===== src/rtl/ccsds_turbo_dec_depunct.sv =====
// ---------------------------------------------------------------------------
// ccsds_turbo_dec_depunct
//
// Front end of the CCSDS turbo decoder. It takes one trellis step of received
// soft symbols per accept, re-inserts erasures (0) for the streams the
// encoder's puncturing did not transmit, and emits a fixed six-symbol bundle
// {0a,1a,2a,3a,1b,3b}. It also tags each bundle with start-of-frame,
// end-of-frame and termination (tail) flags. Bundles pass through a 2-entry
// skid FIFO, so an accepted step appears one cycle later when the FIFO is
// empty.
//
// Parameters
//   K     information bits per frame (frame = K+4 trellis steps)
//   RATE  inverse code rate: 2, 3, 4 or 6
//   SW    soft symbol width (signed two's complement)
//
// Ports
//   clk          rising-edge clock
//   rstn         asynchronous active-low reset
//   i_flush      synchronous abort of the current frame
//   i_data       RATE symbols of one step, MSB-first in transmit order
//   i_valid      i_data valid
//   i_ready      a step can be accepted
//   o_llr        {0a,1a,2a,3a,1b,3b}, MSB-first
//   o_valid      o_llr valid
//   o_ready      downstream accepts the bundle
//   o_sop        bundle is step 0
//   o_eop        bundle is step K+3
//   o_tail       bundle is a termination step (K..K+3)
//   o_frame_cnt  completed frames, wrapping at 16 bits
//
// Build option
//   DEPUNCT_FRAME_CNT_EN  when defined, o_frame_cnt counts consumed end-of-frame
//                         bundles; otherwise it is tied to 0 and has no register.
// ---------------------------------------------------------------------------
module ccsds_turbo_dec_depunct #(
    parameter int K    = 8160,
    parameter int RATE = 2,
    parameter int SW   = 4
) (
    input  logic                 clk,
    input  logic                 rstn,
    input  logic                 i_flush,
    input  logic [RATE*SW-1:0]   i_data,
    input  logic                 i_valid,
    output logic                 i_ready,
    output logic [6*SW-1:0]      o_llr,
    output logic                 o_valid,
    input  logic                 o_ready,
    output logic                 o_sop,
    output logic                 o_eop,
    output logic                 o_tail,
    output logic [15:0]          o_frame_cnt
);

    localparam int CW = $clog2(K + 4);
    localparam logic [CW-1:0] LAST_STEP = CW'(K + 3);
    localparam logic [CW-1:0] LAST_DATA = CW'(K - 1);

    typedef enum logic [1:0] {IDLE, DATA, TAIL} state_t;

    typedef struct packed {
        logic [6*SW-1:0] llr;
        logic            sop;
        logic            eop;
        logic            tail;
    } entry_t;

    state_t          state, state_next;
    logic [CW-1:0]   step_cnt;
    logic            ready_en;
    logic            accept, consume;
    entry_t          new_entry;
    entry_t          fifo_mem [2];
    entry_t          head;
    logic            wr_ptr, rd_ptr;
    logic [1:0]      count;

    logic [SW-1:0]   sym [RATE];
    logic [SW-1:0]   s0a, s1a, s2a, s3a, s1b, s3b;

    // ready_en keeps i_ready low during reset and raises it on the first edge
    // after release.
    always_ff @(posedge clk or negedge rstn) begin
        if (!rstn) ready_en <= 1'b0;
        else       ready_en <= 1'b1;
    end

    assign i_ready = ready_en && (count < 2'd2);
    assign o_valid = (count != 2'd0);
    assign accept  = i_valid && i_ready;
    assign consume = o_valid && o_ready;

    // Split i_data into symbols; sym[0] is the first one transmitted (MSBs).
    for (genvar i = 0; i < RATE; i++) begin : g_sym
        assign sym[i] = i_data[(RATE-i)*SW-1 -: SW];
    end

    // Depuncturing map per code rate; streams that were not sent become 0.
    if (RATE == 2) begin : g_rate2
        // Rate 1/2 alternates the second symbol between streams 1a and 1b.
        // The parity restarts at 0 on every frame, independent of K's parity.
        logic parity;
        always_ff @(posedge clk or negedge rstn) begin
            if (!rstn)        parity <= 1'b0;
            else if (i_flush) parity <= 1'b0;
            else if (accept)  parity <= (step_cnt == LAST_STEP) ? 1'b0 : ~parity;
        end
        assign s0a = sym[0];
        assign s1a = parity ? '0 : sym[1];
        assign s1b = parity ? sym[1] : '0;
        assign s2a = '0;
        assign s3a = '0;
        assign s3b = '0;
    end else if (RATE == 3) begin : g_rate3
        assign s0a = sym[0];
        assign s1a = sym[1];
        assign s1b = sym[2];
        assign s2a = '0;
        assign s3a = '0;
        assign s3b = '0;
    end else if (RATE == 4) begin : g_rate4
        assign s0a = sym[0];
        assign s2a = sym[1];
        assign s3a = sym[2];
        assign s1b = sym[3];
        assign s1a = '0;
        assign s3b = '0;
    end else begin : g_rate6
        assign s0a = sym[0];
        assign s1a = sym[1];
        assign s2a = sym[2];
        assign s3a = sym[3];
        assign s1b = sym[4];
        assign s3b = sym[5];
    end

    // FSM state register and step counter; flush abandons the frame.
    always_ff @(posedge clk or negedge rstn) begin
        if (!rstn) begin
            state    <= IDLE;
            step_cnt <= '0;
        end else if (i_flush) begin
            state    <= IDLE;
            step_cnt <= '0;
        end else begin
            state <= state_next;
            if (accept)
                step_cnt <= (step_cnt == LAST_STEP) ? '0 : step_cnt + CW'(1);
        end
    end

    // Next-state logic: frame phases advance only on accepted steps.
    always_comb begin
        state_next = state;
        unique case (state)
            IDLE: if (accept) state_next = (step_cnt == LAST_DATA) ? TAIL : DATA;
            DATA: if (accept && step_cnt == LAST_DATA) state_next = TAIL;
            TAIL: if (accept && step_cnt == LAST_STEP) state_next = IDLE;
            default: state_next = IDLE;
        endcase
    end

    // Output logic: build the FIFO entry for the step being offered.
    always_comb begin
        new_entry      = '0;
        new_entry.llr  = {s0a, s1a, s2a, s3a, s1b, s3b};
        new_entry.sop  = (state == IDLE);
        new_entry.tail = (state == TAIL);
        new_entry.eop  = (state == TAIL) && (step_cnt == LAST_STEP);
    end

    // Two-entry skid FIFO. Accept and consume in one cycle leave count as is;
    // an accept during flush is dropped.
    always_ff @(posedge clk or negedge rstn) begin
        if (!rstn) begin
            for (int i = 0; i < 2; i++) fifo_mem[i] <= '0;
            wr_ptr <= 1'b0;
            rd_ptr <= 1'b0;
            count  <= 2'd0;
        end else if (i_flush) begin
            wr_ptr <= 1'b0;
            rd_ptr <= 1'b0;
            count  <= 2'd0;
        end else begin
            if (accept) begin
                fifo_mem[wr_ptr] <= new_entry;
                wr_ptr           <= ~wr_ptr;
            end
            if (consume) rd_ptr <= ~rd_ptr;
            unique case ({accept, consume})
                2'b10:   count <= count + 2'd1;
                2'b01:   count <= count - 2'd1;
                default: count <= count;
            endcase
        end
    end

    assign head   = fifo_mem[rd_ptr];
    assign o_llr  = o_valid ? head.llr : '0;
    assign o_sop  = o_valid && head.sop;
    assign o_eop  = o_valid && head.eop;
    assign o_tail = o_valid && head.tail;

`ifdef DEPUNCT_FRAME_CNT_EN
    // A frame counts as complete when its end-of-frame bundle is consumed.
    logic [15:0] frame_cnt;
    always_ff @(posedge clk or negedge rstn) begin
        if (!rstn)                frame_cnt <= 16'd0;
        else if (consume && o_eop) frame_cnt <= frame_cnt + 16'd1;
    end
    assign o_frame_cnt = frame_cnt;
`else
    assign o_frame_cnt = 16'd0;
`endif

endmodule


===== config.mk =====
export PLATFORM = asap7
export DESIGN_NAME = ccsds_turbo_dec_depunct
export DESIGN_NICKNAME = d
export VERILOG_FILES = /design/src/rtl/ccsds_turbo_dec_depunct.sv
export SDC_FILE = /design/constraint.sdc
export NUM_CORES = 1
export LEC_CHECK = 0
export BUFFER_PORTS_ARGS = -buffer_cell BUFx2_ASAP7_75t_R
export CAP_MARGIN = 20
export CORE_ASPECT_RATIO = 1.4
export CORE_MARGIN = 1
export CORE_UTILIZATION = 60
export CORNER = BC
export DETAILED_ROUTE_END_ITERATION = 12
export PLACE_DENSITY = 0.86
export SLEW_MARGIN = 10
export SYNTH_ARGS = -nofsm -noshare
export SYNTH_HDL_FRONTEND = slang
export SYNTH_SLANG_ARGS = --single-unit

===== constraint.sdc =====
# times in ps, capacitances in fF
create_clock -name clk -period 660 [get_ports clk]
set_clock_uncertainty 15 [all_clocks]
set_input_delay 33 -clock clk [delete_from_list [all_inputs] [get_ports clk]]
set_output_delay 33 -clock clk [all_outputs]
set_load 1 [all_outputs]

==> Yosys cells after proc, flatten, opt, wreduce, memory -nomap -nowiden <==
Index checks and enable logic that the tools add are counted.
{ "op_classes": {"addsub": 3, "order_cmp": 4, "eq_ne": 9, "mux": 27, "bitwise": 6, "n_reduce_logical": 17} }
{ "ops": {"columns": ["cell", "count"], "rows": [
  ["27-bit two-way mux", 4],
  ["54-bit bitwise mux", 1],
  ["13-bit two-way mux", 3],
  ["27-bit demux with 1-bit select", 1],
  ["13-bit equality test (second input constant)", 2],
  ["24-bit two-way mux", 1],
  ["13-bit by 1-bit adder with 13-bit output (second input constant)", 1],
  ["2-bit two-way mux", 6],
  ["1-bit logical AND", 10],
  ["4-bit two-way mux", 2],
  ["1-bit two-way mux", 7],
  ["3-bit != test (second input constant)", 2],
  ["2-bit one-hot mux with 3 select lines", 1],
  ["2-bit nonzero test", 3],
  ["2-bit by 1-bit equality test with 1-bit output (second input constant)", 2],
  ["2-bit equality test (second input constant)", 2],
  ["2-bit greater-or-equal comparator (second input constant)", 2],
  ["1-bit NOT", 4],
  ["1-bit NOT with 2-bit output", 2],
  ["2-bit one-hot mux with 2 select lines", 1],
  ["3-bit by 2-bit != test with 1-bit output (second input constant)", 1],
  ["3-bit AND reduction", 1],
  ["3-bit nonzero test", 1],
  ["2-bit by 1-bit adder with 2-bit output (second input constant)", 1],
  ["5 further kinds", 5]
]} }
{ "totals": {"ff_bits": 75, "in_bits": 13, "output_inout_bits": 45} }

==> Longest topological paths before layout <==
Gate-level depths: netlist of the first run.
{ "logic_depth": {"ltp_word": 7, "ltp_mapped": 7, "ltp_nobuf": 5} }

==> Least setup slack after synthesis of the first run <==
Ideal clock, no wire load.
{ "synth_timing": {"path_kind": "reg2reg", "startpoint": "reg step_cnt[0]", "endpoint": "reg step_cnt[8]", "setup_ps": 14.6, "arrival_ps": 204.8, "setup_slack_ps": 425.5, "stages_incl_launch_ff": 7, "cell_sequence": "DFFASRHQNx1 OR3x1 OR3x2 OR5x1 BUFx6f XOR2x2 AND2x2"} }
{ "synth_between": {"elab_chain_cells": 4, "elab_cells_between_ends": 5} }
{ "synth_lines": {"columns": ["item", "line", "rtl"], "rows": [
  ["start, declared", "70", "logic [CW-1:0] step_cnt;"],
  ["start signal, assigned", "149", "step_cnt <= (step_cnt == LAST_STEP) ? '0 : step_cnt + CW'(1);"],
  ["13-bit by 1-bit adder with 13-bit output / 13-bit equality test (equally long branches)", "149", null],
  ["13-bit two-way mux *", "149", null],
  ["13-bit two-way mux *", "148", "if (accept)"],
  ["13-bit two-way mux *", "143", "end else if (i_flush) begin"]
]} }
Every way passes the cells marked *; elsewhere a longest branch is shown, timed or not. The select of a mux whose other input is x is not followed.
A chain may end at the register's enable or synchronous reset.

==> Worst setup path in the final report of the first run <==
{ "layout_timing": {"startpoint": "reg rd_ptr", "endpoint": "out o_llr[18]"} }
{ "layout_between": {"elab_chain_cells": 5} }
{ "layout_lines": {"columns": ["item", "line", "rtl"], "rows": [
  ["start, declared", "76", "logic wr_ptr, rd_ptr;"],
  ["start signal, assigned", "190", "if (consume) rd_ptr <= ~rd_ptr;"],
  ["1-bit NOT with 2-bit output (not written as such)", "199", "assign head = fifo_mem[rd_ptr];"],
  ["27-bit two-way mux (not written as such) (3 in a row)", "199", null],
  ["24-bit two-way mux", "200", "assign o_llr = o_valid ? head.llr : '0;"],
  ["end, declared", "47", "output logic [6*SW-1:0] o_llr,"]
]} }
Every way passes these cells. The select of a mux whose other input is x is not followed.

==> results.json, run 1 <==
{
  "postSynthCellCount": 289,
  "drv_cap": 0,
  "dr_total_vias": 2649,
  "wl_m2_um": 194,
  "r2r_start": "count[1]$_DFFE_PN0P_",
  "syn_area_um2": 40.56,
  "grt_max_degree": 52,
  "drc_errors": 0,
  "n_antenna_cell": 0,
  "cts_root_buf": "BUFx2",
  "ys_seq_area_frac": 0.4766,
  "clock-sinks": 51,
  "synthDistinctLibCells": 26,
  "die_x_um": 8.948,
  "layoutNonFillerInstCount": 451,
  "cp-endpoint": "o_llr[18]",
  "crit_path_start": "rd_ptr$_DFFE_PN0P_",
  "tightest_slew_ps": 200.7,
  "avgViaCountPerCell": 5.874,
  "crit_fanout": 31,
  "powerDensity_mw_per_mm2": 5925,
  "setup_violations": 0,
  "core_um2": 65.32,
  "cts_tree": "done",
  "rsz0062_at_grt": "false",
  "drt_iter0_drc": 48,
  "maxSlewHeadroom": 0.3730,
  "finalHoldViolations": 0,
  "run_status": "completed",
  "wl_per_cell_um": 1.406,
  "dr_wl_m3_um": 344,
  "fin_crit_sh": 0.4332,
  "grt_pass1_wl_um": 1060,
  "ctsResizeCount": 0,
  "p_leak_nw": 21.37,
  "ant_nets": 0,
  "routed_wl_um": 634,
  "critPathCaptureType": "output pin",
  "timing.setup.tns_ps": 0,
  "cts.path.max_buffers": 2,
  "io_buffers": 29,
  "start_util": 0.6210,
  "clock.fmax_mhz": 3498,
  "required_ps": 612,
  "numCtsBuffers": 5,
  "first_pass_iters": 3,
  "reg2regPathDepth": 5,
  "synth.avg_cell_area_um2": 0.1404,
  "path_class": "reg -> out",
  "rows": 35,
  "htree_levels": 2,
  "r2r_slack_ps": 374,
  "min_period_ps": 285.9,
  "drive_gt1_frac": 0.3333,
  "placed_area_um2": 44.99,
  "start_kind": "flop",
  "grt_overflow_total": 0,
  "cp.arrival_ps": 238,
  "synth_warnings": 1,
  "dieArea_um2": 104.9,
  "drv_slew": 0,
  "clk_pin_slew_ps": 32,
  "clk_latency_ps": 41,
  "fin_area_um2": 47.14,
  "grtUsageTotal": 0.07738,
  "wl_m4_um": 53,
  "die_h_um": 11.73,
  "fin_nets": 393,
  "grt_pass1_vias": 2529,
  "min_path_type": "in -> async",
  "ys_seq_elements": 51,
  "hpwl_um": 451.3,
  "ir_worst_vdd_mv": 1.597,
  "regToRegEndpoint": "fifo_mem[19]$_DFFE_PN0P_",
  "top_level_ports": 58,
  "area_growth_pct": 16.21,
  "fin_util": 0.7217,
  "place_congestion": 0.5131,
  "dp_cells": 424
}
==> Yosys cell counts <==
cell type,count,area [um^2]
DFFASRHQNx1,51,19.33
BUFx2,41,2.989
NAND2x1,33,2.887
INVx1,24,1.050
AND2x2,21,1.837
OA211x2,18,2.100
AO21x1,17,1.487
NOR2x1,17,1.487
OA21x2,17,1.735
OR3x1,9,0.7873
OAI21x1,8,0.9331
AND3x1,7,0.6124
XNOR2x2,6,0.9623
OR5x1,4,0.4666
OR2x2,3,0.2624
XOR2x2,3,0.4811
AND3x2,1,0.1021
AND4x1,1,0.1021
AOI211x1,1,0.1750
AOI21x1,1,0.1166
BUFx6f,1,0.1458
OA31x2,1,0.2187
OR3x2,1,0.1021
OR4x1,1,0.1021
TIEHIx1,1,0.04374
TIELOx1,1,0.04374
==> repair_timing <==
action,in CTS,in global routing
setup buffers,0,0
hold buffers,16,3
endpoints found under the hold margin,18,3
==> power by group <==
part	switching [mW]	internal, mW
Combinational	0.0349	0.0492
Sequential	0.0204	0.115
Clock	0.0362	0.0237
==> registers in the layout, summed over array words and instances, names as in the netlist <==
name,cells
count,2
state,2
ready_en,1
wr_ptr,1
g_rate2.parity,1
step_cnt,13
fifo_mem,30
rd_ptr,1
==> worst min-delay path by stage <==
| stage | start | end | slack [ps] |
|---|---|---|---|
| after global routing | o_ready | count[1]$_DFFE_PN0P_ | 4 |
| after CTS | i_data[4] | fifo_mem[23]$_DFFE_PN0P_ | 0.05 |
| after detailed placement | i_flush | count[1]$_DFFE_PN0P_ | 30 |
| after floorplan | rstn | count[0]$_DFFE_PN0P_ | 1 |
| final | rstn | ready_en$_DFF_PN0_ | 0.6 |
| after global placement | i_flush | count[1]$_DFFE_PN0P_ | 29 |
==> stage by stage <==
stage          total power, mW  setup WS [ps]  hold WS (ps)
2_1_floorplan           0.2070          425.5         1.097
4_1_cts                 0.2795          375.8       0.04682
6_report                0.2793          374.1        0.6381
3_3_place_gp            0.2175          389.2         29.15
3_5_place_dp            0.2193          380.8         30.07
5_1_grt                 0.2894          364.8         4.176
==> worst max-delay path, stage by stage (launching register included) <==
cell and delay (ps):
DFFASRHQNx1 115, OA211x2 53, BUFx2 16
==> placed cells by master, fill, tap and decap left out <==
| cell | n |
|---|---|
| BUFx2 | 54 |
| TIEHIx1 | 52 |
| DFFASRHQNx1 | 51 |
| NAND2x1 | 33 |
| TIELOx1 | 28 |
| INVx1 | 24 |
| AND2x2 | 21 |
| OA211x2 | 18 |
| OA21x2 | 17 |
| NOR2x1 | 17 |
| AO21x1 | 17 |
| OR3x1 | 9 |
| OAI21x1 | 8 |
| AND3x1 | 7 |
| XNOR2x2 | 6 |
| OR5x1 | 4 |
| OR2x2 | 3 |
| XOR2x2 | 3 |
| OR4x1 | 1 |
| OA31x2 | 1 |
| OR3x2 | 1 |
| AND4x1 | 1 |
| AND3x2 | 1 |
| AOI21x1 | 1 |
| AOI211x1 | 1 |
| INVx4 | 1 |
| BUFx12 | 1 |
==> final cells by class <==
cell class / count / area [um^2]
clock inverter: 1 / 0.08748
inverter: 24 / 1.050
multi-input combinational: 170 / 16.96
timing repair buffer: 48 / 3.499
clock buffer: 7 / 0.6707
tap: 70 / 2.041
fill: 342 / 18.18
tie: 80 / 3.499
sequential: 51 / 19.33
==> routing by layer <==
layer,part of all wire,track usage
M2,0.31,0.1428
M3,0.54,0.1791
M4,0.084,0.02006
M5,0.066,0.03240
M6,0,0
M7,0,0
==> logic make-up (layout without fill, tap and decap cells) <==
group | Yosys count | after routing | share of synthesized area
flip-flops | 51 | 51 | 0.4766
XOR/XNOR | 9 | 9 | 0.03559
buffers and inverters | 66 | 80 | 0.1032
other | 2 | 80 | 0.002157
AND/OR/NAND/NOR | 98 | 98 | 0.2157
AO/OA/AOI/OAI | 63 | 63 | 0.1668
Note: power is estimated with default switching activity, not from simulation.
==> run 2, diff against run 1 <==
--- a/config.mk
+++ b/config.mk
@@ -9,10 +9,10 @@
 export CAP_MARGIN = 20
 export CORE_ASPECT_RATIO = 1.4
 export CORE_MARGIN = 1
-export CORE_UTILIZATION = 60
+export CORE_UTILIZATION = 51
 export CORNER = BC
 export DETAILED_ROUTE_END_ITERATION = 12
-export PLACE_DENSITY = 0.86
+export PLACE_DENSITY = 0.78
 export SLEW_MARGIN = 10
 export SYNTH_ARGS = -nofsm -noshare
 export SYNTH_HDL_FRONTEND = slang
==> constraint.sdc (replaced) <==
# times in ps, capacitances in fF
create_clock -name clk -period 250 [get_ports clk]
set_clock_uncertainty 15 [all_clocks]
set_input_delay 12.5 -clock clk [delete_from_list [all_inputs] [get_ports clk]]
set_output_delay 12.5 -clock clk [all_outputs]
set_load 1 [all_outputs]
==> run 2 against run 1 <==
- utilization down 7.4 points
- register-to-register slack worse by 370 ps
- highest routed layer unchanged
- global-route usage down 0.43 points
- die area up 14%
- non-clock buffer count up 35
- final area up 5.8%
- critical path depth up 4
- via count up 5.2%
- routed wire length up 10%
- cell count up 8.9%
==> results.json, run 2 (synthesis results as in run 1) <==
{
  "first_pass_iters": 3,
  "clock-sinks": 51,
  "multi_input_area_um2": 16.96,
  "cts.path.max_buffers": 2,
  "required_ps": 265,
  "die_h_um": 12.55,
  "grt_max_degree": 31,
  "fin_nets": 428,
  "area_growth_pct": 23.00,
  "numCtsBuffers": 5,
  "dp_cells": 440,
  "start_util": 0.5267,
  "setup_violations": 0,
  "grtUsageTotal": 0.07307,
  "dr_total_vias": 2787,
  "top_register": "fifo_mem",
  "fillers": 396,
  "cts_root_buf": "BUFx2",
  "worst_slack_ps": 6.397,
  "core_um2": 77.01,
  "timing.setup.tns_ps": 0,
  "switching_power_uw": 246.5,
  "layoutNonFillerInstCount": 491,
  "highest_layer": "M5",
  "finalHoldViolations": 0,
  "finalPower_uw": 724.4,
  "dr_wl_m3_um": 377,
  "min_path_type": "in -> reg",
  "cts_setup_buffers": 0,
  "hpwl_um": 446.2,
  "largest_register_ffs": 30,
  "run_status": "completed",
  "ctsResizeCount": 0,
  "rows": 38,
  "wl_m2_um": 228,
  "drv_slew": 0,
  "final_common_cell": "BUFx2",
  "min_period_ps": 243.6,
  "drc_errors": 0,
  "grt_pass1_vias": 2598,
  "tightest_slew_ps": 95.78,
  "htree_levels": 2,
  "rsz0062_at_grt": "false",
  "final_cell_mix": "BUFx2 (78), TIEHIx1 (52), DFFASRHQNx1 (51)",
  "fin_crit_sh": 0.9744,
  "powerDensity_mw_per_mm2": 14520,
  "die_x_um": 9.537,
  "power.share.clock": 0.179,
  "regArea_um2": 19.33,
  "wl_m4_um": 59,
  "clock.fmax_mhz": 4105,
  "cts_tree": "done",
  "wl_per_cell_um": 1.422,
  "dieArea_um2": 119.7,
  "crit_fanout": 7,
  "r2r_slack_ps": 6,
  "p_leak_nw": 23.66,
  "p_int_uw": 477.9,
  "dp_slack_ps": 13.16,
  "io_buffers": 29,
  "clk_latency_ps": 42,
  "drive_gt1_frac": 0.3880,
  "place_congestion": 0.5373,
  "routed_wl_um": 698,
  "ir_worst_vdd_mv": 3.152,
  "pwr-share-comb": 0.340,
  "swShare": 0.3402,
  "maxSlewHeadroom": 0.7007,
  "grt_overflow_total": 0,
  "n_antenna_cell": 0,
  "cp.arrival_ps": 259,
  "drv_cap": 0,
  "p_seq_frac": 0.480,
  "avgViaCountPerCell": 5.676,
  "clk_pin_slew_ps": 33,
  "top_regs": "fifo_mem (30), step_cnt (13)",
  "ant_nets": 0,
  "start_kind": "flop",
  "drt_iter0_drc": 87,
  "top_level_ports": 58,
  "grt_pass1_wl_um": 1148,
  "critPathCaptureType": "flop",
  "path_class": "reg -> reg"
}
-- run 2: cell types whose count changed in the layout (fill, tap and decap cells not counted) --
cell,before,now
INVx3,0,1
BUFx3,0,8
BUFx6f,0,2
BUFx2,54,78
BUFx12,1,0
-- run 2: metal layers --
metal  track usage  up-vias
M1               -     1086
M2          0.1436     1507
M3          0.1596      151
M4         0.02326       43
M5         0.02909        0
M6               0        0
M7               0        -
-- run 2: power groups by stage --
stage	sequential [mW]	clock [mW]	combinational [mW]
after floorplan	0.350	0	0.196
after global placement	0.355	0	0.223
after detailed placement	0.356	0	0.225
after CTS	0.348	0.134	0.244
after global routing	0.352	0.140	0.260
final	0.348	0.130	0.246
-- run 2: final timing paths --
kind                            cells past startpoint                        to                    start
worst max-delay path                                6   step_cnt[9]$_DFFE_PN0P_  step_cnt[2]$_DFFE_PN0P_
worst min-delay path                                5  fifo_mem[23]$_DFFE_PN0P_                i_data[4]
worst max register to register                      6   step_cnt[9]$_DFFE_PN0P_  step_cnt[2]$_DFFE_PN0P_
worst min register to register                      1      state[0]$_DFFE_PN0P_     state[1]$_DFFE_PN0P_
max in group asynchronous                           6  fifo_mem[51]$_DFFE_PN0P_                     rstn
min in group asynchronous                           5  fifo_mem[19]$_DFFE_PN0P_                     rstn
-- run 2: repair_timing --
item | CTS | global route
hold buffers | 41 | 3
setup endpoints to repair | 0 | 0
hold endpoints to repair | 84 | 4
-- run 2: worst max-delay path, stage by stage (launching register included) --
cell	delay, ps
DFFASRHQNx1	54
OR3x1	29
OR3x2	27
OR5x1	51
BUFx3	24
OAI21x1	9
OA211x2	21
-- run 2: stage by stage --
| stage | cell area (um^2) | hold WS, ps | util |
|---|---|---|---|
| final | 49.89 | 3.545 | 0.6479 |
| after global placement | 46.16 | 8.528 | 0.5994 |
| after detailed placement | 46.16 | 8.843 | 0.5994 |
| after floorplan | 43.97 | -19.40 | - |
| after global routing | 49.89 | 0.9448 | 0.6479 |
| after CTS | 49.67 | 0.5060 | 0.6450 |
-- run 2: layout make-up --
class	instances	area share
Clock buffer	5	0.007306
Clock inverter	2	0.003214
Inverter	24	0.02104
Multi-Input combinational cell	170	0.3399
Sequential cell	51	0.3875
Tap cell	76	0.04442
Tie cell	80	0.07013
Timing Repair Buffer	83	0.1265
==> run 3, diff against run 2 <==
--- a/config.mk
+++ b/config.mk
@@ -5,13 +5,15 @@
 export SDC_FILE = /design/constraint.sdc
 export NUM_CORES = 1
 export LEC_CHECK = 0
-export BUFFER_PORTS_ARGS = -buffer_cell BUFx2_ASAP7_75t_R
+export ABC_AREA = 1
 export CAP_MARGIN = 20
 export CORE_ASPECT_RATIO = 1.4
 export CORE_MARGIN = 1
-export CORE_UTILIZATION = 51
+export CORE_UTILIZATION = 57
 export CORNER = BC
+export CTS_CLUSTER_SIZE = 8
 export DETAILED_ROUTE_END_ITERATION = 12
+export DONT_BUFFER_PORTS = 1
 export PLACE_DENSITY = 0.78
 export SLEW_MARGIN = 10
 export SYNTH_ARGS = -nofsm -noshare
==> run 3 against run 2 <==
- maximum frequency grew 3.3%
- critical path depth fell by 2
- via count up 10%
- register-to-register slack better by 15 ps
- highest routed layer unchanged
- setup slack improved by 7.8 ps
- synthesized area rose by 9.1%
==> results.json, run 3 <==
{
  "synth_warnings": 1,
  "clock-sinks": 51,
  "start_util": 0.5832,
  "synth_area_leaders": "DFFASRHQNx1 (44%), OA21x2 (9.7%), AO21x1 (7.9%), NOR2x1 (6.1%), BUFx2 (5.4%)",
  "crit_buf_inv": 1,
  "cp.arrival_ps": 208,
  "cts_root_buf": "BUFx2",
  "avgViaCountPerCell": 5.921,
  "io_buffers": 0,
  "cts.path.max_buffers": 2,
  "ctsResizeCount": 0,
  "fin_nets": 456,
  "ant_nets": 0,
  "place_congestion": 0.5351,
  "synth_top_area_cell": "DFFASRHQNx1",
  "numCtsBuffers": 5,
  "synthDistinctLibCells": 28,
  "yosys-top-cells-count": "DFFASRHQNx1 (51), INVx1 (43), OA21x2 (42)",
  "final_common_cell": "BUFx2",
  "n_antenna_cell": 0,
  "grt_max_degree": 29,
  "critPathMaxStageDelay_ps": 56,
  "yosysTopAreaCellShare": 0.4368,
  "wl_per_cell_um": 1.542,
  "finalHoldViolations": 0,
  "path_class": "reg -> out",
  "drc_errors": 0,
  "die_h_um": 12.43,
  "maxSlewHeadroom": 0.7006,
  "dieArea_um2": 117.4,
  "fin_crit_sh": 0.9434,
  "tightest_slew_ps": 95.82,
  "clock.fmax_mhz": 4240,
  "clk_pin_slew_ps": 37,
  "drt_iter0_drc": 30,
  "syn_area_um2": 44.27,
  "grt_overflow_total": 0,
  "async_reset_ff_frac": 1.000,
  "min_period_ps": 235.8,
  "powerDensity_mw_per_mm2": 17930,
  "timing.setup.tns_ps": 0,
  "min_path_type": "in -> reg",
  "dr_total_vias": 3079,
  "postSynthCellCount": 334,
  "cts_tree": "done",
  "clk_latency_ps": 43,
  "rows": 38,
  "hpwl_um": 554.2,
  "critPathCaptureType": "output pin",
  "grt_pass1_vias": 2970,
  "ys_seq_elements": 51,
  "synth.avg_cell_area_um2": 0.1325,
  "cp_top_family": "flip-flops",
  "run_status": "completed",
  "core_um2": 75.90,
  "top_regs": "fifo_mem (30), step_cnt (13)",
  "yosysMostFrequentCell": "DFFASRHQNx1",
  "top_level_ports": 58,
  "die_x_um": 9.447,
  "largest_register_ffs": 30,
  "required_ps": 223,
  "htree_levels": 2,
  "drv_cap": 0,
  "drv_slew": 0,
  "whs_ps": 0.6266,
  "ir_worst_vdd_mv": 4.548,
  "top_register": "fifo_mem",
  "area_growth_pct": 17.52,
  "cp_cell_sequence": "AND2x2 > INVx1 > OA21x2 > OA21x2",
  "ys.flop_type": "DFFASRHQNx1",
  "grtUsageTotal": 0.08594,
  "drive_gt1_frac": 0.3041,
  "setup_violations": 0,
  "ys_seq_area_frac": 0.4368,
  "first_pass_iters": 4,
  "crit_path_top_delay_cell": "DFFASRHQNx1",
  "path_common_cell": "OA21x2",
  "p_leak_nw": 23.33,
  "final_cell_mix": "BUFx2 (66), TIEHIx1 (52), DFFASRHQNx1 (51)",
  "routed_wl_um": 802,
  "grt_pass1_wl_um": 1314,
  "rsz0062_at_grt": "false",
  "start_kind": "flop",
  "crit_fanout": 14
}
## run 3: changes by cell type after synthesis, moves of 14 or more
cell     delta
OA21x2     +25
INVx1      +19
OA211x2    -18
AO21x1     +23
NOR2x1     +14
AND2x2     -15
## run 3: final timing paths
kind                                     startpoint                        to  slack [ps]  cells past startpoint
max                            count[1]$_DFFE_PN0P_                 o_llr[19]          14                      4
min                                       i_data[0]   fifo_mem[7]$_DFFE_PN0P_         0.6                      5
max reg2reg                    count[1]$_DFFE_PN0P_  fifo_mem[35]$_DFFE_PN0P_          22                      7
min reg2reg                step_cnt[11]$_DFFE_PN0P_  step_cnt[11]$_DFFE_PN0P_          27                      1
max in group asynchronous                      rstn   step_cnt[9]$_DFFE_PN0P_         185                      5
min in group asynchronous                      rstn   fifo_mem[2]$_DFFE_PN0P_           9                      5
## run 3: stage by stage
stage,area (um^2),instances,setup WS (ps),power [mW],utilization
finish,52.02,520,14.16,0.9325,0.6854
global route,52.02,520,4.764,0.9636,0.6854
CTS,51.95,519,14.33,0.9298,0.6844
detailed placement,46.85,451,35.52,0.7278,0.6172
global placement,46.85,451,37.98,0.7231,0.6172
floorplan,47.68,412,54.20,0.7124,-
## run 3: metal layers
layer / track usage / up-vias / part of all wire / wire length [um]
M2: 0.1668 / 1660 / 0.31 / 249
M5: 0.02760 / 0 / 0.045 / 36
M6: 0 / 0 / 0 / 0
M7: 0 / - / 0 / 0
M4: 0.01869 / 42 / 0.087 / 70
M3: 0.2022 / 189 / 0.55 / 445
M1: - / 1188 / - / -
## run 3: layout make-up
| class | count | area [um^2] |
|---|---|---|
| clock buffer | 6 | 0.5395 |
| clock inverter | 2 | 0.1895 |
| tap | 76 | 2.216 |
| sequential | 51 | 19.33 |
| inverter | 46 | 2.129 |
| tie | 80 | 3.499 |
| timing repair buffer | 63 | 4.622 |
| fill | 425 | 23.88 |
| multi-input combinational | 196 | 19.49 |
## run 3: logic make-up after synthesis
| group | Yosys count | synth area share |
|---|---|---|
| AOI/OAI and AO/OA | 107 | 0.2464 |
| and+or+nand+nor | 87 | 0.1868 |
| buffers and inverters | 85 | 0.1209 |
| DFF | 51 | 0.4368 |
| xor gates and xnor gates | 2 | 0.007246 |
| other | 2 | 0.001976 |
## run 3: repair_timing
item / CTS / global route
hold buffers: 60 / 1
endpoints found under the hold margin: 98 / 1
setup buffers: 0 / 0
## run 3: power breakdown
group / total, mW / internal (mW) / switching (mW)
Sequential: 0.401 / 0.353 / 0.0487
Combinational: 0.374 / 0.194 / 0.180
Clock: 0.157 / 0.0522 / 0.104
## run 3: tightest hold or removal path, stage by stage
cell and delay, ps:
BUFx2 10, BUFx2 13, BUFx2 14, AO21x1 14, OA21x2 11
